--- config.mk ---
export PLATFORM = ihp-sg13g2
export DESIGN_NAME = seq_detector
export DESIGN_NICKNAME = d
export VERILOG_FILES = /design/src/rtl/seq_detector.sv
export SDC_FILE = /design/constraint.sdc
export NUM_CORES = 1
export LEC_CHECK = 0
export BUFFER_PORTS_ARGS = -buffer_cell sg13g2_buf_2
export CAP_MARGIN = 10
export CELL_PAD_IN_SITES_DETAIL_PLACEMENT = 1
export CELL_PAD_IN_SITES_GLOBAL_PLACEMENT = 1
export CORE_AREA = 18 18 81 84
export CTS_CLUSTER_SIZE = 7
export DETAILED_ROUTE_END_ITERATION = 8
export DIE_AREA = 0 0 99 102
export PLACE_DENSITY = 0.7
export SETUP_SLACK_MARGIN = 0.05
export SKIP_CTS_REPAIR_TIMING = 1
export SLEW_MARGIN = 20
export SYNTH_ARGS = -nofsm -noshare
export SYNTH_HDL_FRONTEND = slang
export SYNTH_SLANG_ARGS = --single-unit
--- constraint.sdc ---
create_clock -name clk -period 1.1 [get_ports clk]
set_input_delay 0.055 -clock clk [delete_from_list [all_inputs] [get_ports clk]]
set_output_delay 0.055 -clock clk [all_outputs]
set_load 0.05 [all_outputs]
--- src/rtl/seq_detector.sv ---
// seq_detector: serial bit-pattern detector.
// Takes one bit of `a` on each rising clk edge. Pulses `out` for one cycle whenever the most
// recent PATTERN_WIDTH bits equal PATTERN (MSB = oldest bit). A saturating counter tracks matches.
//
// Ports:
//   clk          rising-edge clock
//   rst_n        synchronous active-low reset
//   a            serial data bit
//   out          registered detect flag, one cycle per match
//   match_count  matches since reset, saturates at all-ones
module seq_detector #(
    parameter int unsigned              PATTERN_WIDTH = 7,
    parameter logic [PATTERN_WIDTH-1:0] PATTERN       = 7'b1001110,
    parameter bit                       OVERLAP       = 1'b1,
    parameter int unsigned              COUNT_WIDTH   = 8
) (
    input  logic                   clk,
    input  logic                   rst_n,
    input  logic                   a,
    output logic                   out,
    output logic [COUNT_WIDTH-1:0] match_count
);

    localparam int unsigned FILL_W = $clog2(PATTERN_WIDTH + 1);
    localparam logic [FILL_W-1:0] FILL_FULL = FILL_W'(PATTERN_WIDTH);

    logic [PATTERN_WIDTH-1:0] history_q, history_d, history_shift;
    logic [FILL_W-1:0]        fill_q, fill_d, fill_inc;
    logic                     match;
    logic [COUNT_WIDTH-1:0]   count_d;

    always_comb begin
        history_shift = {history_q[PATTERN_WIDTH-2:0], a};
        fill_inc      = (fill_q == FILL_FULL) ? fill_q : fill_q + 1'b1;
        // The fill check blocks false hits from the zeroed history, e.g. an all-zero PATTERN.
        match         = (fill_inc == FILL_FULL) && (history_shift == PATTERN);

        history_d = history_shift;
        fill_d    = fill_inc;
        if (match && !OVERLAP) begin
            // Non-overlapping mode: the next match needs a full set of fresh bits.
            history_d = '0;
            fill_d    = '0;
        end

        count_d = match_count;
        if (match && (match_count != {COUNT_WIDTH{1'b1}})) begin
            count_d = match_count + 1'b1;
        end
    end

    always_ff @(posedge clk) begin
        if (!rst_n) begin
            history_q   <= '0;
            fill_q      <= '0;
            out         <= 1'b0;
            match_count <= '0;
        end else begin
            history_q   <= history_d;
            fill_q      <= fill_d;
            out         <= match;
            match_count <= count_d;
        end
    end

endmodule

After elaboration in Yosys (flattened, before gate mapping)
Cells that the tools add are included.

Add/sub/neg operators: 2. Eq/ne operators: 4. Mux-type cells: 1. Reductions and logical operators: 2.

Operators with widths (count): 8-bit by 1-bit adder with 8-bit output, second input constant (1); 8-bit inequality test, second input constant (1); 7-bit == test, second input constant (1); 3-bit == test, second input constant (2); 3-bit by 1-bit adder with 3-bit output, second input constant (1); 3-bit 2-to-1 mux (1); 1-bit logical AND (2).

Bits in registers: 18. Input port bits: 3. Output and inout port bits: 9. Logic and storage cells: 13.

Depth between registers and ports, before layout
Gate-level depths: netlist of run 1.

Depth after elaboration: 5. Mapped depth: 5.

Worst setup path before layout of run 1
OpenSTA, ideal clock, no wires.

Path kind: register to register. Start point: reg match_count[1]. End point: reg match_count[0]. Setup time: 118 ps. Data arrival time: 944 ps. Data required time: 982 ps. Path slack: 37 ps. Stages on the path, launching flop included: 5. Path through: dfrbpq_1 -> nand4_1 -> nor2_2 -> nor3_1 -> mux2_1.

Longest elaborated chain between the ends: 2.

RTL lines: from (decl) (RTL line 21) `output logic [COUNT_WIDTH-1:0] match_count`; from (signal assigned) (RTL line 62) `match_count <= count_d;`; 8-bit inequality test (RTL line 47) `if (match && (match_count != {COUNT_WIDTH{1'b1}})) begin`; 1-bit logical AND (RTL line 47).

No other way between the ends. A chain may end at the register's enable or synchronous reset.

Final worst setup path of run 1
Start point: reg history_q[0]. End point: reg match_count[2].

Longest elaborated chain between the ends: 3.

RTL lines: from (decl) (RTL line 27) `logic [PATTERN_WIDTH-1:0] history_q, history_d, history_shift;`; from (signal assigned) (RTL line 59) `history_q <= history_d;`; 7-bit == test (RTL line 36) `match = (fill_inc == FILL_FULL) && (history_shift == PATTERN);`; 1-bit logical AND (RTL line 36); 1-bit logical AND (RTL line 47).

No other way between the ends.

==> flow_summary.rst, run 1 <==
.. list-table::
   :header-rows: 1

   * - Metric
     - Value
   * - Cell count after placement
     - 112
   * - Max-fanout violation count
     - 0
   * - Number of standard cells in the final layout excluding fillers
     - 124
   * - Die X-Extent
     - 99 um
   * - Count of final setup violators
     - 0
   * - Slew at the pin closest to its max-slew limit
     - 0.162 ns
   * - Maximum frequency from static timing analysis
     - 991 MHz
   * - Static Leak
     - 0.126 uW
   * - Layout area overhead
     - 22.8%
   * - Final period util
     - 91.8%
   * - Count of H-tree levels built during CTS
     - 2
   * - Post-synthesis cell count
     - 82
   * - Share of the synthesized area in the top cell type
     - 55.9%
   * - Global-route wire length before repair
     - 4.46 mm
   * - Worst min-delay path startpoint
     - rst_n
   * - Hold Vio Cnt, Final
     - 0
   * - TritonCTS Sinks
     - 18
   * - Pin count of the biggest net entering global routing
     - 9
   * - I/O pin cnt
     - 12
   * - Total grt overflow
     - 0
   * - Library cell occupying the most area in the post-synthesis netlist
     - sg13g2_dfrbpq_1
   * - Total DRC errors in the routed layout
     - 0
   * - Cell area after synthesis
     - 1580 sq um
   * - Detailed-placement wirelength estimate
     - 2.01 mm
   * - Starting Density
     - 39.3%
   * - Clock tree from TritonCTS
     - built
   * - Starting DRC count in detailed routing
     - 36
   * - Number of global-route vias before repair
     - 709
   * - Number of nets with antenna violations after detailed routing
     - 0
   * - Via count of the routed design
     - 643
   * - Count of state elements after synthesis
     - 18
   * - Max transition margin
     - 93.5%
   * - Startpoint of the most critical register-to-register path
     - history_q[0]
   * - Number of buffers on the longest clock path
     - 2
   * - Status
     - finished clean
   * - Startpoint class of the critical path
     - register
   * - Number of port buffers
     - 11
   * - Arrival time of data at the critical path endpoint
     - 1.10 ns
   * - Delay-heaviest family, CP
     - simple AND/OR/NAND/NOR gates
   * - Ant diodes
     - 0
   * - Tapcell count
     - 0
   * - Cell types with the highest counts after synthesis
     - sg13g2_dfrbpq_1, sg13g2_and2_1, sg13g2_nor2_1, sg13g2_mux2_1
   * - Latest clock arrival within the worst-skew pair
     - 0.20 ns
   * - Number of buffers and inverters on the critical path
     - 1
   * - Core outline area
     - 4010 sq um
   * - Worst min path class
     - input port to register
   * - Vias per std cell
     - 5.19
   * - Final GP Congestion
     - 0.455
   * - Ratio of total power to cell area
     - 620 nW/um^2
   * - Peak fanout along the critical path
     - 8
   * - Total of fill cells in the finished design
     - 279
   * - End of the worst register-to-register path
     - match_count[2]
   * - Total number of yosys warnings
     - 1
   * - Most frequently used cell type in the post-synthesis netlist
     - sg13g2_dfrbpq_1
   * - Max-cap viol count
     - 0
   * - Worst EP required
     - 1.19 ns
   * - Final number of max-transition violations
     - 0
   * - Synth cell types
     - 22
   * - Number of cells on the worst reg-to-reg path
     - 5
   * - Post-layout min period
     - 1.01 ns
   * - Initial DRT Pass Iterations
     - 4
   * - Post-route clock skew
     - 0.0133 ns
   * - Area contributors post-synth
     - sg13g2_dfrbpq_1, sg13g2_mux2_1, sg13g2_and2_1, sg13g2_nor4_2, sg13g2_nor2_1
   * - Area of the die
     - 10100 sq um
   * - Top FF cell, synth
     - sg13g2_dfrbpq_1
   * - Post-synthesis average cell area
     - 19.2 sq um
   * - Cell chosen for the clock root
     - sg13g2_buf_2
   * - Layout cell share with drive strength beyond 1
     - 25.8%
   * - GRT Resource Usage Total
     - 4.43%
   * - Ordered cell list for the critical path
     - nand2_1 > or4_1 > buf_8 > nor4_2 > mux2_1
   * - Wire length per cell
     - 22.3 um
   * - Cell row count
     - 17
   * - Final Net Count
     - 126
   * - Number of cells on the worst hold path
     - 3
   * - Cell at the slowest stage of the critical path
     - sg13g2_or4_1
   * - Clock-pin slew on the worst setup and hold paths
     - 0.07 ns
   * - Min Hold Slack
     - 0.150 ns
   * - Share of synthesized area occupied by flip-flops and latches
     - 55.9%
   * - Die Ht
     - 102 um
   * - Type of element capturing the critical path
     - register
   * - Unrepaired setup endpoints after global routing
     - true
   * - Final setup TNS
     - 0 ns
   * - Startpoint-to-endpoint class of the critical path
     - register to register
   * - WHS Endpoint
     - match_count[5]
   * - Longest individual stage delay on the worst path
     - 0.21 ns
   * - Number of CTS-inserted buffers
     - 5
   * - Total detailed-routing wirelength
     - 2.76 mm
   * - Antenna violations before repair
     - 0
   * - Worst-case register-to-register setup slack
     - 0.09 ns
   * - VDD IR max
     - 4310 uV
layer usage:
layer,up-vias,GRT usage [%],wire length (um)
Metal3,4,6.50,1120
Metal5,-,0,0
Metal1,356,-,-
Metal4,0,0,8
Metal2,283,11.8,1630
cell type report:
type | count | area [sq um] | area share, %
Clock inverter | 2 | 10.9 | 0.562
Tie cell | 18 | 131 | 6.75
Timing Repair Buffer | 20 | 192 | 9.93
Sequential cell | 18 | 891 | 46.0
Multi-Input combinational cell | 56 | 637 | 32.9
Clock buffer | 6 | 52.6 | 2.72
Inverter | 4 | 21.8 | 1.12
placed cells by master (no fill, tap or decap):
cell / count
sg13g2_nor2_2: 1
sg13g2_nand4_1: 2
sg13g2_dfrbpq_1: 13
sg13g2_inv_1: 6
sg13g2_buf_2: 17
sg13g2_nor3_1: 2
sg13g2_a21oi_1: 4
sg13g2_mux2_1: 7
sg13g2_or4_1: 1
sg13g2_buf_8: 1
sg13g2_nor3_2: 2
sg13g2_o21ai_1: 1
sg13g2_dlygate4sd3_1: 1
sg13g2_nand2_2: 2
sg13g2_nand3_1: 3
sg13g2_nor4_2: 4
sg13g2_dfrbpq_2: 5
sg13g2_tiehi: 18
sg13g2_and4_1: 1
sg13g2_nand2_1: 2
sg13g2_and2_1: 11
sg13g2_nor2b_1: 1
sg13g2_a21o_1: 1
sg13g2_buf_1: 7
sg13g2_nor2_1: 11
kinds of logic (layout without fill, tap and decap cells):
kind of cell	after synthesis	in the layout	share of synthesized area, %
buf+inv	7	32	3.22
simple gates	43	43	28.7
other cells	1	18	0.460
compound gates	6	6	3.68
flops	18	18	55.9
mux	7	7	8.06
power by group:
part,internal [uW],switching (uW)
sequential,895,5.12
combinational,12.4,24.9
clock,106,157
worst register-to-register path: stages (launching register included):
cell	delay, ns
sg13g2_dfrbpq_1	0.19
sg13g2_nand2_1	0.06
sg13g2_or4_1	0.21
sg13g2_buf_8	0.10
sg13g2_nor4_2	0.15
sg13g2_mux2_1	0.19
metrics by stage:
step	area, sq um	util, %	power, uW	worst slack (ns)
floorplan	1710	-	935	0.0626
global placement	1820	45.4	944	0.101
detailed placement	1820	45.4	946	0.0655
CTS	1880	47.0	1200	0.0433
global route	1940	48.3	1250	0.0348
finish	1940	48.3	1200	0.0907
flip-flops by register name, summed over array words and instances (netlist names):
| register | flops |
|---|---|
| fill_q | 3 |
| history_q | 6 |
| match_count | 8 |
| out | 1 |
how the worst max path moves through the flow:
stage | cells past startpoint | start | slack [ns] | endpoint
after floorplan | 4 | match_count[3] | 0.06 | match_count[6]
after global placement | 5 | fill_q[1] | 0.10 | match_count[2]
after detailed placement | 5 | fill_q[1] | 0.07 | match_count[2]
after CTS | 5 | fill_q[1] | 0.04 | match_count[3]
after global routing | 5 | history_q[0] | 0.03 | match_count[3]
final | 5 | history_q[0] | 0.09 | match_count[2]
(Power assumes the default switching activity.)
==> inputs of run 2 (changes only) <==
--- a/config.mk
+++ b/config.mk
@@ -14,6 +14,7 @@
 export DETAILED_ROUTE_END_ITERATION = 8
 export DIE_AREA = 0 0 99 102
 export PLACE_DENSITY = 0.7
+export RECOVER_POWER = 100
 export SETUP_SLACK_MARGIN = 0.05
 export SKIP_CTS_REPAIR_TIMING = 1
 export SLEW_MARGIN = 20
==> flow_summary.rst, run 2 (synthesized netlist as in run 1, its figures left out) <==
.. list-table::
   :header-rows: 1

   * - Metric
     - Value
   * - Layout cell share with drive strength beyond 1
     - 16.1%
   * - Clock-pin slew on the worst setup and hold paths
     - 0.07 ns
   * - TritonCTS Sinks
     - 18
   * - Largest registers
     - match_count: 8 flops, history_q: 6 flops, fill_q: 3 flops
   * - Total of fill cells in the finished design
     - 282
   * - Area of the die
     - 10100 sq um
   * - Leading cell types in the layout, fill and taps excluded
     - sg13g2_tiehi, sg13g2_buf_1, sg13g2_dfrbpq_1
   * - DR WL Metal3
     - 1.14 mm
   * - Number of buffers on the longest clock path
     - 2
   * - Metal2 WL
     - 1.61 mm
   * - Leading cell type in the layout, fill and taps excluded
     - sg13g2_tiehi
   * - Number of cells on the worst reg-to-reg path
     - 5
   * - Final period util
     - 91.6%
   * - Ordered cell list for the critical path
     - nand2_1 > or4_1 > buf_8 > nor4_2 > mux2_1
   * - Cell at the slowest stage of the critical path
     - sg13g2_or4_1
   * - Total grt overflow
     - 0
   * - Pin count of the biggest net entering global routing
     - 9
   * - Tapcell count
     - 0
   * - Register with the most flip-flops
     - match_count
   * - Longest individual stage delay on the worst path
     - 0.21 ns
   * - Total detailed-routing wirelength
     - 2.75 mm
   * - Multi-input gate area
     - 637 sq um
   * - Max transition margin
     - 90.9%
   * - Unrepaired setup endpoints after global routing
     - true
   * - End of the worst register-to-register path
     - match_count[2]
   * - Number of flip-flops under the largest register name
     - 8
   * - Arrival time of data at the critical path endpoint
     - 1.10 ns
   * - Detailed-placement wirelength estimate
     - 2.01 mm
   * - Core outline area
     - 4010 sq um
   * - Number of cells on the worst hold path
     - 3
   * - Starting DRC count in detailed routing
     - 46
   * - Dpl cell area
     - 1820 sq um
   * - Type of element capturing the critical path
     - register
   * - Static Leak
     - 0.126 uW
   * - Number of global-route vias before repair
     - 709
   * - Ant diodes
     - 0
   * - Worst EP required
     - 1.19 ns
   * - Number of nets with antenna violations after detailed routing
     - 0
   * - Die Ht
     - 102 um
   * - Ratio of total power to cell area
     - 626 nW/um^2
   * - Max-fanout violation count
     - 0
   * - Startpoint-to-endpoint class of the critical path
     - register to register
   * - Peak fanout along the critical path
     - 8
   * - Final GP Congestion
     - 0.455
   * - Cell count after placement
     - 112
   * - Global-route wire length before repair
     - 4.46 mm
   * - Cell chosen for the clock root
     - sg13g2_buf_2
   * - Number of standard cells in the final layout excluding fillers
     - 124
   * - Wire length per cell
     - 22.2 um
   * - Starting Density
     - 39.3%
   * - Final instance area
     - 1910 sq um
   * - Reg area
     - 887 sq um
   * - Latest clock arrival within the worst-skew pair
     - 0.20 ns
   * - Total power
     - 1200 uW
   * - Count of H-tree levels built during CTS
     - 2
   * - Layout area overhead
     - 21.4%
   * - Status
     - finished clean
   * - Worst min path class
     - input port to register
   * - Vias per std cell
     - 5.19
   * - Total DRC errors in the routed layout
     - 0
   * - Number of port buffers
     - 11
   * - Worst-case register-to-register setup slack
     - 0.09 ns
   * - Total length of routed Metal4 wires
     - 5 um
   * - Count of final setup violators
     - 0
   * - VDD IR max
     - 4550 uV
   * - Final setup TNS
     - 0 ns
   * - Die X-Extent
     - 99 um
   * - Startpoint class of the critical path
     - register
   * - Via count of the routed design
     - 643
   * - Final Net Count
     - 126
   * - Post-layout min period
     - 1.01 ns
   * - I/O pin cnt
     - 12
   * - Maximum frequency from static timing analysis
     - 992 MHz
   * - Number of CTS-inserted buffers
     - 5
   * - Capture point of the worst path
     - match_count[2]
   * - Startpoint of the most critical register-to-register path
     - history_q[0]
   * - Clock tree from TritonCTS
     - built
   * - Initial DRT Pass Iterations
     - 4
   * - Final number of max-transition violations
     - 0
   * - GRT Resource Usage Total
     - 4.43%
   * - Cell row count
     - 17
   * - Post-route clock skew
     - 0.0137 ns
   * - Hold Vio Cnt, Final
     - 0
   * - Antenna violations before repair
     - 0
   * - Slew at the pin closest to its max-slew limit
     - 0.229 ns
   * - Max-cap viol count
     - 0
   * - Worst Setup SP
     - history_q[0]
==> run 2: changes by cell type in the layout (fill, tap and decap cells not counted) <==
cell,before,now
sg13g2_dfrbpq_1,13,15
sg13g2_buf_1,7,17
sg13g2_dfrbpq_2,5,3
sg13g2_buf_2,17,7
==> run 2: layer usage <==
| metal | GRT usage [%] | vias to the layer above | share of wire [%] |
|---|---|---|---|
| Metal1 | - | 356 | - |
| Metal2 | 11.8 | 285 | 58 |
| Metal3 | 6.50 | 2 | 41 |
| Metal4 | 0 | 0 | 0.18 |
| Metal5 | 0 | - | 0 |
==> run 2: final cells by class <==
| cell class | instances | share of cell area [%] |
|---|---|---|
| Clock inverter | 2 | 0.569 |
| Sequential cell | 18 | 46.4 |
| Inverter | 4 | 1.14 |
| Multi-Input combinational cell | 56 | 33.3 |
| Tie cell | 18 | 6.82 |
| Timing Repair Buffer | 20 | 9.10 |
| Clock buffer | 6 | 2.75 |
==> run 2: worst min-delay path by stage <==
stage               start             end  slack (ns)
floorplan               a    history_q[0]        0.14
global placement        a    history_q[0]        0.23
detailed placement      a    history_q[0]        0.23
CTS                     a    history_q[0]       0.008
global route        rst_n  match_count[2]        0.14
finish              rst_n  match_count[5]        0.15
==> run 2: critical path: cells and delay by family (launching register included) <==
family | cells | cell delay [ns]
buf+inv | 1 | 0.10
flops | 1 | 0.19
mux | 1 | 0.19
simple gates | 3 | 0.42
==> run 2: stage by stage <==
step / utilization, % / hold slack (ns) / setup slack (ns)
final: 47.7 / 0.149 / 0.0919
after global routing: 47.7 / 0.143 / 0.0298
after CTS: 47.0 / 0.00820 / 0.0433
after detailed placement: 45.4 / 0.229 / 0.0655
after global placement: 45.4 / 0.227 / 0.101
after floorplan: - / 0.142 / 0.0626
==> run 2: power breakdown <==
group	switching, uW	internal, uW
sequential	5.10	893
clock	158	106
combinational	24.6	12.1
total	188	1010
==> inputs of run 3 (changes only) <==
--- a/config.mk
+++ b/config.mk
@@ -5,6 +5,7 @@
 export SDC_FILE = /design/constraint.sdc
 export NUM_CORES = 1
 export LEC_CHECK = 0
+export ABC_AREA = 1
 export BUFFER_PORTS_ARGS = -buffer_cell sg13g2_buf_2
 export CAP_MARGIN = 10
 export CELL_PAD_IN_SITES_DETAIL_PLACEMENT = 1
@@ -13,7 +14,7 @@
 export CTS_CLUSTER_SIZE = 7
 export DETAILED_ROUTE_END_ITERATION = 8
 export DIE_AREA = 0 0 99 102
-export PLACE_DENSITY = 0.7
+export PLACE_DENSITY = 0.77
 export RECOVER_POWER = 100
 export SETUP_SLACK_MARGIN = 0.05
 export SKIP_CTS_REPAIR_TIMING = 1
==> flow_summary.rst, run 3 <==
.. list-table::
   :header-rows: 1

   * - Metric
     - Value
   * - Status
     - finished clean
   * - Tapcell count
     - 0
   * - Total grt overflow
     - 0
   * - Layout cell share with drive strength beyond 1
     - 13.5%
   * - Worst min-delay path startpoint
     - rst_n
   * - Wire length per cell
     - 18.7 um
   * - Pin count of the biggest net entering global routing
     - 7
   * - Synth cell types
     - 19
   * - Leading cell type in the layout, fill and taps excluded
     - sg13g2_nand2_1
   * - Number of port buffers
     - 11
   * - Hold Vio Cnt, Final
     - 0
   * - Final period util
     - 92.2%
   * - Post-layout min period
     - 1.01 ns
   * - Unrepaired setup endpoints after global routing
     - true
   * - Total length of routed Metal4 wires
     - 23 um
   * - VDD IR max
     - 2510 uV
   * - Core outline area
     - 4010 sq um
   * - Total number of yosys warnings
     - 1
   * - Max-cap viol count
     - 0
   * - Die Ht
     - 102 um
   * - Cell area after synthesis
     - 1670 sq um
   * - Total power
     - 1220 uW
   * - Arrival time of data at the critical path endpoint
     - 1.10 ns
   * - Leading cell types in the layout, fill and taps excluded
     - sg13g2_nand2_1, sg13g2_inv_1, sg13g2_buf_1, sg13g2_tiehi
   * - Ant diodes
     - 0
   * - Largest registers
     - match_count: 8 flops, history_q: 6 flops, fill_q: 3 flops
   * - Antenna violations before repair
     - 0
   * - Number of cells on the worst reg-to-reg path
     - 7
   * - Static Leak
     - 0.107 uW
   * - Vias per std cell
     - 4.83
   * - Cell types with the highest counts after synthesis
     - sg13g2_nand2_1, sg13g2_dfrbpq_1, sg13g2_inv_1, sg13g2_nor2_1
   * - Global-route wire length before repair
     - 5.07 mm
   * - Number of flip-flops under the largest register name
     - 8
   * - Total detailed-routing wirelength
     - 3.06 mm
   * - Cell row count
     - 17
   * - Worst EP required
     - 1.18 ns
   * - Share of synthesized area occupied by flip-flops and latches
     - 52.7%
   * - Number of buffers on the longest clock path
     - 2
   * - Post-route clock skew
     - 0.0113 ns
   * - Count of final setup violators
     - 0
   * - DR WL Metal3
     - 1.20 mm
   * - Final Net Count
     - 165
   * - Type of element capturing the critical path
     - register
   * - Library cell occupying the most area in the post-synthesis netlist
     - sg13g2_dfrbpq_1
   * - Startpoint class of the critical path
     - register
   * - TritonCTS Sinks
     - 18
   * - Max transition margin
     - 90.9%
   * - Most frequently used cell type in the post-synthesis netlist
     - sg13g2_nand2_1
   * - Slew at the pin closest to its max-slew limit
     - 0.229 ns
   * - Metal2 GRT Util
     - 11.6%
   * - Top FF cell, synth
     - sg13g2_dfrbpq_1
   * - Number of cells on the worst hold path
     - 3
   * - Final number of max-transition violations
     - 0
   * - Number of nets with antenna violations after detailed routing
     - 0
   * - Cell chosen for the clock root
     - sg13g2_buf_2
   * - Max-fanout violation count
     - 0
   * - I/O pin cnt
     - 12
   * - Worst min path class
     - input port to register
   * - Share of the synthesized area in the top cell type
     - 52.7%
   * - Detailed-placement wirelength estimate
     - 2.27 mm
   * - Final setup TNS
     - 0 ns
   * - Ratio of total power to cell area
     - 594 nW/um^2
   * - Die X-Extent
     - 99 um
   * - Post-synthesis average cell area
     - 14.3 sq um
   * - Layout area overhead
     - 22.8%
   * - Clock-pin slew on the worst setup and hold paths
     - 0.06 ns
   * - Starting Density
     - 41.8%
   * - Maximum frequency from static timing analysis
     - 986 MHz
   * - Starting DRC count in detailed routing
     - 33
   * - Register with the most flip-flops
     - match_count
   * - Clock tree from TritonCTS
     - built
   * - Startpoint-to-endpoint class of the critical path
     - register to register
   * - Initial DRT Pass Iterations
     - 4
   * - Worst Setup SP
     - match_count[0]
   * - Routing usage on Metal3
     - 7.43%
   * - Peak fanout along the critical path
     - 5
   * - Startpoint of the most critical register-to-register path
     - match_count[0]
   * - GR Metal4 Demand/Resource
     - 0%
   * - Layer carrying the most global-route usage
     - Metal2
   * - Total of fill cells in the finished design
     - 314
   * - Total DRC errors in the routed layout
     - 0
   * - Count of state elements after synthesis
     - 18
   * - Post-synthesis cell count
     - 117
   * - Number of global-route vias before repair
     - 865
   * - Count of H-tree levels built during CTS
     - 2
   * - Latest clock arrival within the worst-skew pair
     - 0.20 ns
   * - Metal2 WL
     - 1.82 mm
   * - Final GP Congestion
     - 0.460
   * - Number of CTS-inserted buffers
     - 5
   * - GRT Resource Usage Total
     - 4.65%
   * - Via count of the routed design
     - 787
   * - Area of the die
     - 10100 sq um
   * - Area contributors post-synth
     - sg13g2_dfrbpq_1, sg13g2_nand2_1, sg13g2_inv_1, sg13g2_a21oi_1, sg13g2_nand3_1
[run 3: cell count changes in the layout (fill, tap and decap cells not counted), moves of 3 or more]
cell and delta:
sg13g2_dfrbpq_1 -4, sg13g2_nand3_1 +7, sg13g2_xnor2_1 +3, sg13g2_nand2_1 +25
sg13g2_and2_1 -10, sg13g2_mux2_1 -7, sg13g2_a21oi_1 +6, sg13g2_dfrbpq_2 +4
sg13g2_nor2b_2 +3, sg13g2_nor4_2 -4, sg13g2_inv_1 +14
[run 3: power by group]
| group | internal (uW) | switching (uW) |
|---|---|---|
| Sequential | 898 | 10.8 |
| Clock | 106 | 157 |
| Combinational | 16.5 | 31.5 |
[run 3: per-layer routing]
layer,part of all wire [%],up-vias
Metal1,-,450
Metal3,39,10
Metal4,0.75,2
Metal2,60,325
Metal5,0.20,-
[run 3: kinds of logic after synthesis]
kind of cell	after synthesis	share of synthesized area, %
compound gates	12	6.50
xor+xnor	4	3.47
buf+inv	19	6.39
flops	18	52.7
other cells	1	0.433
simple gates	63	30.6
[run 3: path summary, 6_finish.rpt]
path | to | slack (ns)
worst max-delay path | match_count[4] | 0.09
worst min-delay path | match_count[6] | 0.05
worst min register to register | history_q[5] | 0.30
worst max register to register | match_count[4] | 0.09
[run 3: metrics by stage]
| step | instance area, sq um | setup WS (ns) | cells | hold slack, ns | utilization [%] |
|---|---|---|---|---|---|
| 2_1_floorplan | 1810 | 0.0403 | 134 | 0.134 | - |
| 3_3_place_gp | 1930 | 0.0696 | 148 | 0.220 | 48.0 |
| 3_5_place_dp | 1930 | 0.0452 | 148 | 0.219 | 48.0 |
| 4_1_cts | 1990 | 0.0250 | 156 | 0.00174 | 49.6 |
| 5_1_grt | 2060 | 0.0221 | 163 | 0.0357 | 51.3 |
| 6_report | 2060 | 0.0857 | 163 | 0.0520 | 51.3 |
[run 3: critical path: stages, from the launching register on]
cell,delay (ns)
sg13g2_dfrbpq_2,0.22
sg13g2_nand3_1,0.14
sg13g2_nor2b_2,0.11
sg13g2_nand4_1,0.11
sg13g2_buf_2,0.13
sg13g2_buf_2,0.09
sg13g2_nand3_1,0.04
sg13g2_a21oi_1,0.06
[run 3: cell type report]
type                       count  area, sq um  area share [%]
timing repair buffer          22          176            8.56
tie                           18          131            6.35
clock buffer                   6         52.6            2.56
inverter                      18         98.0            4.77
clock inverter                 2         10.9           0.530
sequential                    18          894            43.5
multi-input combinational     79          693            33.7
